## config.mk

```make
export PLATFORM = asap7
export DESIGN_NAME = msrv32_machine_control
export DESIGN_NICKNAME = d
export VERILOG_FILES = /design/src/rtl/msrv32_pkg.sv /design/src/rtl/msrv32_trap_priority.sv /design/src/rtl/msrv32_machine_control.sv
export SDC_FILE = /design/constraint.sdc
export NUM_CORES = 1
export LEC_CHECK = 0
export BUFFER_PORTS_ARGS = -buffer_cell BUFx2_ASAP7_75t_R
export CELL_PAD_IN_SITES_DETAIL_PLACEMENT = 0
export CELL_PAD_IN_SITES_GLOBAL_PLACEMENT = 1
export CORE_MARGIN = 2
export CORE_UTILIZATION = 30
export CORNER = BC
export CTS_BUF_LIST = BUFx8_ASAP7_75t_R BUFx16f_ASAP7_75t_R
export DETAILED_ROUTE_END_ITERATION = 16
export PLACE_DENSITY_LB_ADDON = 0.3
export RECOVER_POWER = 25
export SLEW_MARGIN = 30
export SYNTH_ARGS = -nofsm -noshare
export SYNTH_HDL_FRONTEND = slang
export SYNTH_SLANG_ARGS = --single-unit
```

## constraint.sdc

```tcl
# times in ps, capacitances in fF
create_clock -name ms_riscv32_mp_clk_in -period 215 [get_ports ms_riscv32_mp_clk_in]
set_input_delay 10.75 -clock ms_riscv32_mp_clk_in [delete_from_list [all_inputs] [get_ports ms_riscv32_mp_clk_in]]
set_output_delay 10.75 -clock ms_riscv32_mp_clk_in [all_outputs]
set_load 5 [all_outputs]
```

## src/rtl/msrv32_pkg.sv

```systemverilog
// Shared encodings for the msrv32 machine-mode trap controller: FSM states,
// cause codes, PC-source selects and SYSTEM-instruction funct12 values.
package msrv32_pkg;

    typedef enum logic [1:0] {
        ST_RESET       = 2'b00,
        ST_OPERATING   = 2'b01,
        ST_TRAP_TAKEN  = 2'b10,
        ST_TRAP_RETURN = 2'b11
    } state_t;

    localparam logic [3:0] CAUSE_INSTR_MISALIGNED = 4'd0;
    localparam logic [3:0] CAUSE_ILLEGAL_INSTR    = 4'd2;
    localparam logic [3:0] CAUSE_BREAKPOINT       = 4'd3;
    localparam logic [3:0] CAUSE_LOAD_MISALIGNED  = 4'd4;
    localparam logic [3:0] CAUSE_STORE_MISALIGNED = 4'd6;
    localparam logic [3:0] CAUSE_ECALL_M          = 4'd11;
    localparam logic [3:0] CAUSE_INT_SOFTWARE     = 4'd3;
    localparam logic [3:0] CAUSE_INT_TIMER        = 4'd7;
    localparam logic [3:0] CAUSE_INT_EXTERNAL     = 4'd11;

    localparam logic [1:0] PC_SRC_BOOT = 2'b00;
    localparam logic [1:0] PC_SRC_EPC  = 2'b01;
    localparam logic [1:0] PC_SRC_TRAP = 2'b10;
    localparam logic [1:0] PC_SRC_NEXT = 2'b11;

    localparam logic [4:0]  OPC_SYSTEM = 5'b11100;
    localparam logic [2:0]  F3_PRIV    = 3'b000;
    localparam logic [11:0] F12_ECALL  = 12'h000;
    localparam logic [11:0] F12_EBREAK = 12'h001;
    localparam logic [11:0] F12_MRET   = 12'h302;
    localparam logic [11:0] F12_WFI    = 12'h105;

    // Causes that also carry a faulting address into mtval.
    function automatic logic is_misaligned_cause(input logic [3:0] cause);
        return (cause == CAUSE_INSTR_MISALIGNED) ||
               (cause == CAUSE_LOAD_MISALIGNED)  ||
               (cause == CAUSE_STORE_MISALIGNED);
    endfunction

endpackage

```

## src/rtl/msrv32_trap_priority.sv

```systemverilog
// Combinational trap arbiter: exceptions by fixed priority, then interrupts.
// Interrupt logic exists only when MSRV32_INTERRUPTS_EN is defined.
module msrv32_trap_priority
    import msrv32_pkg::*;
(
    input  logic       i_instr_misaligned,
    input  logic       i_illegal,
    input  logic       i_ebreak,
    input  logic       i_ecall,
    input  logic       i_store_misaligned,
    input  logic       i_load_misaligned,
    input  logic       i_mie,
    input  logic       i_meie,
    input  logic       i_mtie,
    input  logic       i_msie,
    input  logic       i_meip,
    input  logic       i_mtip,
    input  logic       i_msip,
    output logic       o_trap,
    output logic       o_i_or_e,
    output logic [3:0] o_cause
);

    logic w_ext_irq;
    logic w_sw_irq;
    logic w_tmr_irq;

`ifdef MSRV32_INTERRUPTS_EN
    assign w_ext_irq = i_mie & i_meip & i_meie;
    assign w_sw_irq  = i_mie & i_msip & i_msie;
    assign w_tmr_irq = i_mie & i_mtip & i_mtie;
`else
    logic w_unused_irq;
    assign w_unused_irq = ^{i_mie, i_meie, i_mtie, i_msie, i_meip, i_mtip, i_msip};
    assign w_ext_irq = 1'b0;
    assign w_sw_irq  = 1'b0;
    assign w_tmr_irq = 1'b0;
`endif

    // Priority chain: any exception beats every interrupt.
    always_comb begin
        o_trap   = 1'b1;
        o_i_or_e = 1'b0;
        o_cause  = CAUSE_INSTR_MISALIGNED;
        if (i_instr_misaligned) begin
            o_cause = CAUSE_INSTR_MISALIGNED;
        end else if (i_illegal) begin
            o_cause = CAUSE_ILLEGAL_INSTR;
        end else if (i_ebreak) begin
            o_cause = CAUSE_BREAKPOINT;
        end else if (i_ecall) begin
            o_cause = CAUSE_ECALL_M;
        end else if (i_store_misaligned) begin
            o_cause = CAUSE_STORE_MISALIGNED;
        end else if (i_load_misaligned) begin
            o_cause = CAUSE_LOAD_MISALIGNED;
        end else if (w_ext_irq) begin
            o_i_or_e = 1'b1;
            o_cause  = CAUSE_INT_EXTERNAL;
        end else if (w_sw_irq) begin
            o_i_or_e = 1'b1;
            o_cause  = CAUSE_INT_SOFTWARE;
        end else if (w_tmr_irq) begin
            o_i_or_e = 1'b1;
            o_cause  = CAUSE_INT_TIMER;
        end else begin
            o_trap = 1'b0;
        end
    end

endmodule

```

## src/rtl/msrv32_machine_control.sv

```systemverilog
// Machine-mode trap controller FSM (RESET/OPERATING/TRAP_TAKEN/TRAP_RETURN).
// Interrupt support is built in only when MSRV32_INTERRUPTS_EN is defined.
module msrv32_machine_control
    import msrv32_pkg::*;
(
    input  logic        ms_riscv32_mp_clk_in,
    input  logic        ms_riscv32_mp_rst_in,
    input  logic        illegal_instr_in,
    input  logic        misaligned_load_in,
    input  logic        misaligned_store_in,
    input  logic        misaligned_instr_in,
    input  logic [4:0]  opcode_6_to_2_in,
    input  logic [2:0]  funct3_in,
    input  logic [11:0] funct12_in,
    input  logic        mie_in,
    input  logic        meie_in,
    input  logic        mtie_in,
    input  logic        msie_in,
    input  logic        meip_in,
    input  logic        mtip_in,
    input  logic        msip_in,
    output logic        trap_taken_out,
    output logic [1:0]  pc_src_out,
    output logic        flush_out,
    output logic        set_cause_out,
    output logic        set_epc_out,
    output logic        i_or_e_out,
    output logic [3:0]  cause_out,
    output logic        misaligned_exception_out,
    output logic        mie_clear_out,
    output logic        mie_set_out,
    output logic        instret_inc_out
);

    state_t     r_state;
    logic [1:0] r_pc_src;
    logic       r_flush;
    logic       r_set_cause;
    logic       r_set_epc;
    logic       r_mie_clear;
    logic       r_mie_set;
    logic       r_i_or_e;
    logic [3:0] r_cause;
    logic       r_misaligned;

    logic       w_system;
    logic       w_ecall;
    logic       w_ebreak;
    logic       w_mret;
    logic       w_trap_raw;
    logic       w_trap_i_or_e;
    logic [3:0] w_trap_cause;
    logic       w_operating;
    logic       w_trap;

    // WFI needs no decode: it simply retires like any other NOP.
    assign w_system = (opcode_6_to_2_in == OPC_SYSTEM) && (funct3_in == F3_PRIV);
    assign w_ecall  = w_system && (funct12_in == F12_ECALL);
    assign w_ebreak = w_system && (funct12_in == F12_EBREAK);
    assign w_mret   = w_system && (funct12_in == F12_MRET);

    msrv32_trap_priority u_trap_priority (
        .i_instr_misaligned (misaligned_instr_in),
        .i_illegal          (illegal_instr_in),
        .i_ebreak           (w_ebreak),
        .i_ecall            (w_ecall),
        .i_store_misaligned (misaligned_store_in),
        .i_load_misaligned  (misaligned_load_in),
        .i_mie              (mie_in),
        .i_meie             (meie_in),
        .i_mtie             (mtie_in),
        .i_msie             (msie_in),
        .i_meip             (meip_in),
        .i_mtip             (mtip_in),
        .i_msip             (msip_in),
        .o_trap             (w_trap_raw),
        .o_i_or_e           (w_trap_i_or_e),
        .o_cause            (w_trap_cause)
    );

    assign w_operating = (r_state == ST_OPERATING);
    assign w_trap      = w_operating & w_trap_raw;

    // State register with per-state outputs registered alongside the next state.
    always_ff @(posedge ms_riscv32_mp_clk_in or negedge ms_riscv32_mp_rst_in) begin
        if (!ms_riscv32_mp_rst_in) begin
            r_state      <= ST_RESET;
            r_pc_src     <= PC_SRC_BOOT;
            r_flush      <= 1'b1;
            r_set_cause  <= 1'b0;
            r_set_epc    <= 1'b0;
            r_mie_clear  <= 1'b0;
            r_mie_set    <= 1'b0;
            r_i_or_e     <= 1'b0;
            r_cause      <= 4'd0;
            r_misaligned <= 1'b0;
        end else begin
            r_set_cause <= 1'b0;
            r_set_epc   <= 1'b0;
            r_mie_clear <= 1'b0;
            r_mie_set   <= 1'b0;
            case (r_state)
                ST_OPERATING: begin
                    if (w_trap) begin
                        r_state      <= ST_TRAP_TAKEN;
                        r_pc_src     <= PC_SRC_TRAP;
                        r_flush      <= 1'b1;
                        r_set_cause  <= 1'b1;
                        r_set_epc    <= 1'b1;
                        r_mie_clear  <= 1'b1;
                        r_i_or_e     <= w_trap_i_or_e;
                        r_cause      <= w_trap_cause;
                        r_misaligned <= ~w_trap_i_or_e & is_misaligned_cause(w_trap_cause);
                    end else if (w_mret) begin
                        r_state  <= ST_TRAP_RETURN;
                        r_pc_src <= PC_SRC_EPC;
                        r_flush  <= 1'b1;
                        r_mie_set <= 1'b1;
                    end else begin
                        r_state  <= ST_OPERATING;
                        r_pc_src <= PC_SRC_NEXT;
                        r_flush  <= 1'b0;
                    end
                end
                ST_RESET, ST_TRAP_TAKEN, ST_TRAP_RETURN: begin
                    r_state  <= ST_OPERATING;
                    r_pc_src <= PC_SRC_NEXT;
                    r_flush  <= 1'b0;
                end
                default: begin
                    r_state  <= ST_RESET;
                    r_pc_src <= PC_SRC_BOOT;
                    r_flush  <= 1'b1;
                end
            endcase
        end
    end

    assign trap_taken_out           = w_trap;
    assign instret_inc_out          = w_operating & ~w_trap_raw;
    assign pc_src_out               = r_pc_src;
    assign flush_out                = r_flush;
    assign set_cause_out            = r_set_cause;
    assign set_epc_out              = r_set_epc;
    assign mie_clear_out            = r_mie_clear;
    assign mie_set_out              = r_mie_set;
    assign i_or_e_out               = r_i_or_e;
    assign cause_out                = r_cause;
    assign misaligned_exception_out = r_misaligned;

endmodule

```

[Yosys cells after proc, flatten, opt, wreduce, memory -nomap -nowiden]
Cells that the tools add are included.
Cells by class
  muxes and demuxes: 25
  reductions and logical operators: 12
  eq/ne operators: 8
  bitwise gates (word level): 3
Operators with widths (number)
  2-to-1 mux 4 bit: 5
  equality test 12 x 1 -> 1 bit, second input constant: 1
  equality test 12 x 10 -> 1 bit, second input constant: 1
  zero test 12 bit: 1
  2-to-1 mux 1 bit: 12
  equality test 4 x 3 -> 1 bit, second input constant: 2
  2-to-1 mux 2 bit: 4
  case mux 2 bit (2 select lines): 2
  equality test 5 bit, second input constant: 1
  equality test 2 bit, second input constant: 2
  logical AND 1 bit: 4
  zero test 4 bit: 1
  zero test 3 bit: 1
  2-to-1 mux 3 bit: 1
  OR reduction 3 bit: 1
  AND 1 bit: 2
  equality test 2 x 1 -> 1 bit, second input constant: 1
  zero test 2 bit: 1
  logical OR 1 bit: 2
  case mux 1 bit (2 select lines): 1
  AND reduction 2 bit: 1
  inverter 1 bit: 1
Word-level totals
  bits of input ports: 33
  output and inout port bits: 15
  register bits: 12
  word-level logic and storage cells: 55

[Depth between registers and ports, before layout]
Gate-level depths: netlist (run 1).
  depth in word-level cells: 10
  gate-level depth with buffers: 6

[Hierarchy]
From an unflattened synthesis (run 1), not the netlist that was laid out.
Unflattened totals
  cells, all modules: 80
  area total of the unflattened synthesis: 9.900 µm²
By module, submodules not included
  msrv32_machine_control: instances 1, cells each 67, seq. area each 4.549 µm², area an instance 8.850 µm²
  msrv32_trap_priority: instances 1, cells each 13, seq. area each 0.000 µm², area an instance 1.050 µm²

[Worst setup path before layout (run 1)]
No wires, ideal clock.
  kind: input -> register
  start point: input funct3_in[1]
  end point: register r_cause[1] (netlist: cause_out[1])
  required time: 200.2 ps
  stages: 6
  arrival time: 157.4 ps
  setup slack: 42.7 ps
  library setup time: 14.8 ps
  path buffers: 0
  cell sequence: OR4x1 -> OR5x1 -> OR4x1 -> AND2x6 -> INVx8 -> OA211x2
On the way
  cells in the longest elaborated chain, start to end: 9
  elaborated cells on any way between the ends: 14
Ends and longest elaborated chain
  from (decl): line msrv32_machine_control.sv:13  | input logic [2:0] funct3_in,
  zero test 3 bit *: line msrv32_machine_control.sv:57  | assign w_system = (opcode_6_to_2_in == OPC_SYSTEM) && (funct3_in == F3_PRIV);
  logical AND 1 bit *: line msrv32_machine_control.sv:57
  logical AND 1 bit: line msrv32_machine_control.sv:58  | assign w_ecall = w_system && (funct12_in == F12_ECALL);
  2-to-1 mux 1 bit: line msrv32_trap_priority.sv:51  | end else if (i_ecall) begin
  2-to-1 mux 1 bit *: line msrv32_trap_priority.sv:49  | end else if (i_ebreak) begin
  2-to-1 mux 1 bit *: line msrv32_trap_priority.sv:47  | end else if (i_illegal) begin
  2-to-1 mux 1 bit *: line msrv32_trap_priority.sv:45  | if (i_instr_misaligned) begin
  AND 1 bit *: line msrv32_machine_control.sv:82  | assign w_trap = w_operating & w_trap_raw;
  net trap_taken_out: line msrv32_machine_control.sv:22  | output logic trap_taken_out,
  AND reduction 2 bit (no source line) *
  to (signal assigned): line msrv32_machine_control.sv:112  | r_cause <= w_trap_cause;
  to (decl): line msrv32_machine_control.sv:43  | logic [3:0] r_cause;
Mark *: on every way through the listed nets, which the timed path passes. The rest lies on a longest branch.
A chain may end at the register's enable or synchronous reset.

==> results of run 1 <==
-- through the flow --
stage	std cells	total power, mW	worst slack (ps)	utilization	hold slack, ps
after floorplan	74	0.0739	42.7	-	-15.0
after global placement	147	0.0900	29.6	0.470	15.4
after detailed placement	147	0.0903	29.0	0.470	15.3
after CTS	155	0.183	21.3	0.502	1.53
after global routing	155	0.187	15.5	0.502	2.88
final	155	0.181	21.8	0.502	1.64
-- layer usage --
metal  track usage  up-vias  routed length [um]  part of all wire
M6               0        0                   0                 0
M4          0.0333       13                  41              0.19
M7               0        -                   0                 0
M2          0.0532      353                  78              0.36
M3          0.0481       45                  84              0.39
M5          0.0192        0                  13             0.060
M1               -      300                   -                 -
-- power by group through the flow --
stage / combinational (mW) / sequential (mW) / clock [mW]
finish: 0.0343 / 0.0565 / 0.0905
global route: 0.0359 / 0.0565 / 0.0942
CTS: 0.0346 / 0.0565 / 0.0917
detailed placement: 0.0330 / 0.0573 / 0
global placement: 0.0327 / 0.0573 / 0
floorplan: 0.0166 / 0.0573 / 0
-- area by class of cell --
class / instances / area [um^2] / area share
clock buffer: 3 / 0.525 / 0.0385
clock inverter: 1 / 0.0437 / 0.00321
inverter: 15 / 0.758 / 0.0557
multi-input combinational: 32 / 3.35 / 0.246
sequential: 11 / 4.17 / 0.306
tap: 38 / 1.11 / 0.0814
tie: 12 / 0.525 / 0.0385
timing repair buffer: 43 / 3.13 / 0.230
-- cell usage after synthesis, types with 2 or more instances --
cell and n:
INVx1 14, OR4x1 5, OA211x2 2, OR5x1 2
AO21x1 2, BUFx2 4, DFFASRHQNx1 11, AOI21x1 2
NAND2x1 3, NOR2x1 4, OR3x1 3
-- flip-flops by register name (all words and copies together) (netlist names) --
register / flops
misaligned_exception_out: 1
mie_set_out: 1
r_state: 1
pc_src_out: 2
mie_clear_out: 1
cause_out: 4
flush_out: 1
-- path summary, 6_finish.rpt --
path                                 startpoint              to  slack [ps]
max                               pc_src_out[0]  trap_taken_out          22
min                         misaligned_instr_in    cause_out[2]           2
max reg2reg                       pc_src_out[0]    cause_out[1]          53
min reg2reg                        cause_out[0]    cause_out[0]          39
max in group asynchronous  ms_riscv32_mp_rst_in       flush_out         189
min in group asynchronous  ms_riscv32_mp_rst_in    cause_out[2]           3
-- worst min-delay path, cell delays in order --
cell     delay [ps]
BUFx2            14
OR3x1            13
AOI21x1           7
-- kinds of logic after synthesis --
kind of cell | count (synthesis) | share of synthesized area
simple gates | 23 | 0.271
buf+inv | 19 | 0.121
flops | 11 | 0.481
compound gates | 9 | 0.116
other cells | 2 | 0.0101
-- cell usage in the layout, fill, tap and decap left out --
| master | netlist | layout |
|---|---|---|
| AND2x2 | 1 | 1 |
| AND2x6 | 1 | 1 |
| AND4x1 | 1 | 1 |
| AO21x1 | 2 | 2 |
| AOI21x1 | 2 | 2 |
| BUFx2 | 4 | 43 |
| BUFx8 | 0 | 3 |
| DFFASRHQNx1 | 11 | 11 |
| INVx1 | 14 | 15 |
| INVx8 | 1 | 1 |
| NAND2x1 | 3 | 3 |
| NOR2x1 | 4 | 4 |
| NOR3x1 | 1 | 1 |
| OA211x2 | 2 | 2 |
| OA21x2 | 1 | 1 |
| OAI21x1 | 1 | 1 |
| OAI22x1 | 1 | 1 |
| OR2x2 | 1 | 1 |
| OR3x1 | 3 | 3 |
| OR4x1 | 5 | 5 |
| OR4x2 | 1 | 1 |
| OR5x1 | 2 | 2 |
| TIEHIx1 | 1 | 11 |
| TIELOx1 | 1 | 1 |
==> run metrics, run 1 <==
Total Die Area=87.8 um^2; CP endpoint kind=primary output; Post-Route WL=218 um; post-synth top area cell=DFFASRHQNx1; top cell type's share of synthesized area=0.481; status=completed; dominant cells by area after synthesis=DFFASRHQNx1 48%, INVx1 7.1%, OR4x1 5.9%; Crit-path slowest cell=DFFASRHQNx1; sequential fraction of the synthesis area=0.481; Yosys warning count=1; internal power=about 0.14 mW; GRT Residual Overflow=0; crit path DAT=around 180 ps; min Tclk post-route=193 ps; Max Cap Viol=0; Syn Area/Cell=approximately 0.14 um^2; Clk pin slew, worst setup/hold paths=8 ps; Async SR Flop Fraction=1.00; Post-Route Setup TNS=0 ps; IO Pins=48; Syn-to-layout area delta=57.2%; Die Ht=9.37 um; Setup violations, final=0; ANT cells=0; fin crit share=0.898; TritonRoute pass-1 iters=2; Final Instance Area=between 10 and 15 um^2; final net count=around 150; layout cell share with drive strength beyond 1=0.462; WHS Path Cells=3; Clock Skew=0.289 ps; max-slew violations=0; sw frac=0.250; Clock Latency Late Sink=31 ps; Via Count=711; Max Fclk=5.18 GHz; CORE AREA=around 27 um^2; NetSw=around 0.045 mW; worst vdd ir=approximately 5000 uV; Post-synth top flop=DFFASRHQNx1; setup repair after global routing missed its margin=false; Worst EP required=a little over 200 ps; Horiz. Die Dim=9.37 um; Syn Std Cell Area=8.66 um^2; Sink Count=11; GRT Util Overall=0.0305; GPL Wtd Cong=0.497; synthesized flop and latch total=11; Clk pwr share=0.499; Antenna Nets Post-Route=0; Leak=roughly 7 nW; relative slew slack=0.888; CP top delay family=simple AND/OR/NAND/NOR gates; first-pass GRT wire length=334 um; Initial DRC Count=21; CTS tree=built; Resized Gates After CTS=0; drt via density=4.59; Synth cell types=23; WP depth=6; hold_buf cts=4; PwrDens=13,300 mW/mm^2; max incr delay on CP=38 ps; Worst R2R Path Depth=6; largest net degree at the start of global routing=12; Post-Syn Instances=64; Avg WL per Cell=about 1.4 um; # Post-CTS Setup Buffers=0; clk buf depth=2; Worst-Margin Slew=about 36 ps; Buf/Inv on CP=3; Setup Crit Path Kind=reg -> out; CP max FO=5; Filler cells=162; Reg power frac=0.311; critical path startpoint category=flop; Final Hold Fails=0; Initial Util=0.319; Detail Placement HPWL=about 200 um; vias in the first global route=679; Hold Crit Class=in -> reg; TritonCTS Buffers=3; row count=19; CTS root buf=BUFx8; Placed Area=about 13 um^2; # port buffers=39; Logic pwr share=0.189; crit-path cells=INVx1 -> NAND2x1 -> OR4x1 -> AND2x6 -> INVx8 -> BUFx2; H-tree Lvls=1; DRC viols=0
(Power assumes the default switching activity.)
==> inputs of run 2 (changes only) <==
--- a/config.mk
+++ b/config.mk
@@ -11,7 +11,6 @@
 export CORE_MARGIN = 2
 export CORE_UTILIZATION = 30
 export CORNER = BC
-export CTS_BUF_LIST = BUFx8_ASAP7_75t_R BUFx16f_ASAP7_75t_R
 export DETAILED_ROUTE_END_ITERATION = 16
 export PLACE_DENSITY_LB_ADDON = 0.3
 export RECOVER_POWER = 25
==> run metrics, run 2 (synthesis gave the netlist of run 1 again) <==
largest net degree at the start of global routing=12; vias in the first global route=between 600 and 700; Initial Util=0.319; ANT cells=0; Initial DRC Count=15; # Post-CTS Setup Buffers=0; CTS tree=built; worst vdd ir=3530 uV; max-slew violations=0; Via Count=around 700; Die Ht=9.37 um; Leak=6.55 nW; # port buffers=39; H-tree Lvls=1; Clock Skew=1.01 ps; min Tclk post-route=192 ps; final net count=151; Hold Crit Class=in -> reg; GRT Residual Overflow=0; CORE AREA=27.1 um^2; fin crit share=0.893; drt via density=4.54; IO Pins=48; Avg WL per Cell=1.41 um; max reg flops=4; Resized Gates After CTS=0; relative slew slack=0.888; GRT Util Overall=0.0310; PwrDens=10,500 mW/mm^2; most frequent cells in the layout=47 x BUFx2, 14 x INVx1, 11 x DFFASRHQNx1, 11 x TIEHIx1, 5 x OR4x1; Clock Latency Late Sink=29 ps; TritonCTS Buffers=3; Setup Crit Path Kind=reg -> out; CTS root buf=BUFx2; layout cell share with drive strength beyond 1=0.470; Max Cap Viol=0; Tot Pwr=~0.14 mW; Post-Route WL=219 um; crit path DAT=roughly 180 ps; Final Hold Fails=0; placed insts=147; DRC viols=0; Clk pin slew, worst setup/hold paths=14 ps; Total Die Area=87.8 um^2; CP endpoint kind=primary output; status=completed; critical path startpoint category=flop; first-pass GRT wire length=338 um; Filler cells=166; TritonRoute pass-1 iters=2; Worst-Margin Slew=roughly 36 ps; GPL Wtd Cong=between 0.4 and 0.5; Worst EP required=204 ps; hold_buf cts=4; clk buf depth=2; Antenna Nets Post-Route=0; Sink Count=11; r2r setup slk=~51 ps; fin cells=roughly 160; Setup violations, final=0; row count=19; CP max FO=5; Syn-to-layout area delta=54.0%; Detail Placement HPWL=about 200 um; setup repair after global routing missed its margin=false; Max Fclk=5.21 GHz; commonest non-fill, non-tap cell in the layout=BUFx2; Post-Route Setup TNS=0 ps; Horiz. Die Dim=9.37 um
run 2: cell count changes in the layout (fill, tap and decap cells not counted), sizes merged:
cell and change:
BUF +1, INV -1
run 2: worst max-delay path: stages (launching register included):
cell and delay (ps):
DFFASRHQNx1 39, INVx1 12, NAND2x1 16, OR4x1 33, AND2x6 23, INVx8 7, BUFx2 19
run 2: layout make-up:
class / count / area (um^2) / share of cell area
Inverter: 15 / 0.758 / 0.0568
Clock buffer: 4 / 0.292 / 0.0219
Tie cell: 12 / 0.525 / 0.0393
Sequential cell: 11 / 4.17 / 0.313
Tap cell: 38 / 1.11 / 0.0831
Timing Repair Buffer: 43 / 3.13 / 0.235
Multi-Input combinational cell: 32 / 3.35 / 0.251
run 2: power by group:
group / switching, mW / internal [mW]
Sequential: 0.000857 / 0.0552
Combinational: 0.0180 / 0.0163
Clock: 0.0249 / 0.0247
Total: 0.0437 / 0.0962
run 2: metal layers:
metal,global-route usage,wire [um],vias to the layer above,part of all wire
M6,0,0,0,0
M4,0.0333,42,13,0.19
M7,0,0,-,0
M3,0.0501,85,47,0.39
M5,0.0206,13,0,0.059
M2,0.0520,77,343,0.35
M1,-,-,300,-
run 2: final timing paths:
check	from	to	cells after the start
max in group asynchronous	ms_riscv32_mp_rst_in	flush_out	3
min reg2reg	cause_out[0]	cause_out[0]	1
max	pc_src_out[0]	trap_taken_out	6
max reg2reg	pc_src_out[0]	cause_out[1]	6
min	illegal_instr_in	cause_out[2]	3
min in group asynchronous	ms_riscv32_mp_rst_in	mie_set_out	3
run 2: per-stage QoR:
step                      setup slack [ps]  hold WS (ps)  cell area [um^2]  utilization
after floorplan                       42.7         -15.0              9.10            -
after global placement                29.6          15.4              12.8        0.470
after detailed placement              29.0          15.3              12.8        0.470
after CTS                             22.1          2.72              13.3        0.491
after global routing                  15.2          2.96              13.3        0.491
final                                 22.9          2.98              13.3        0.491
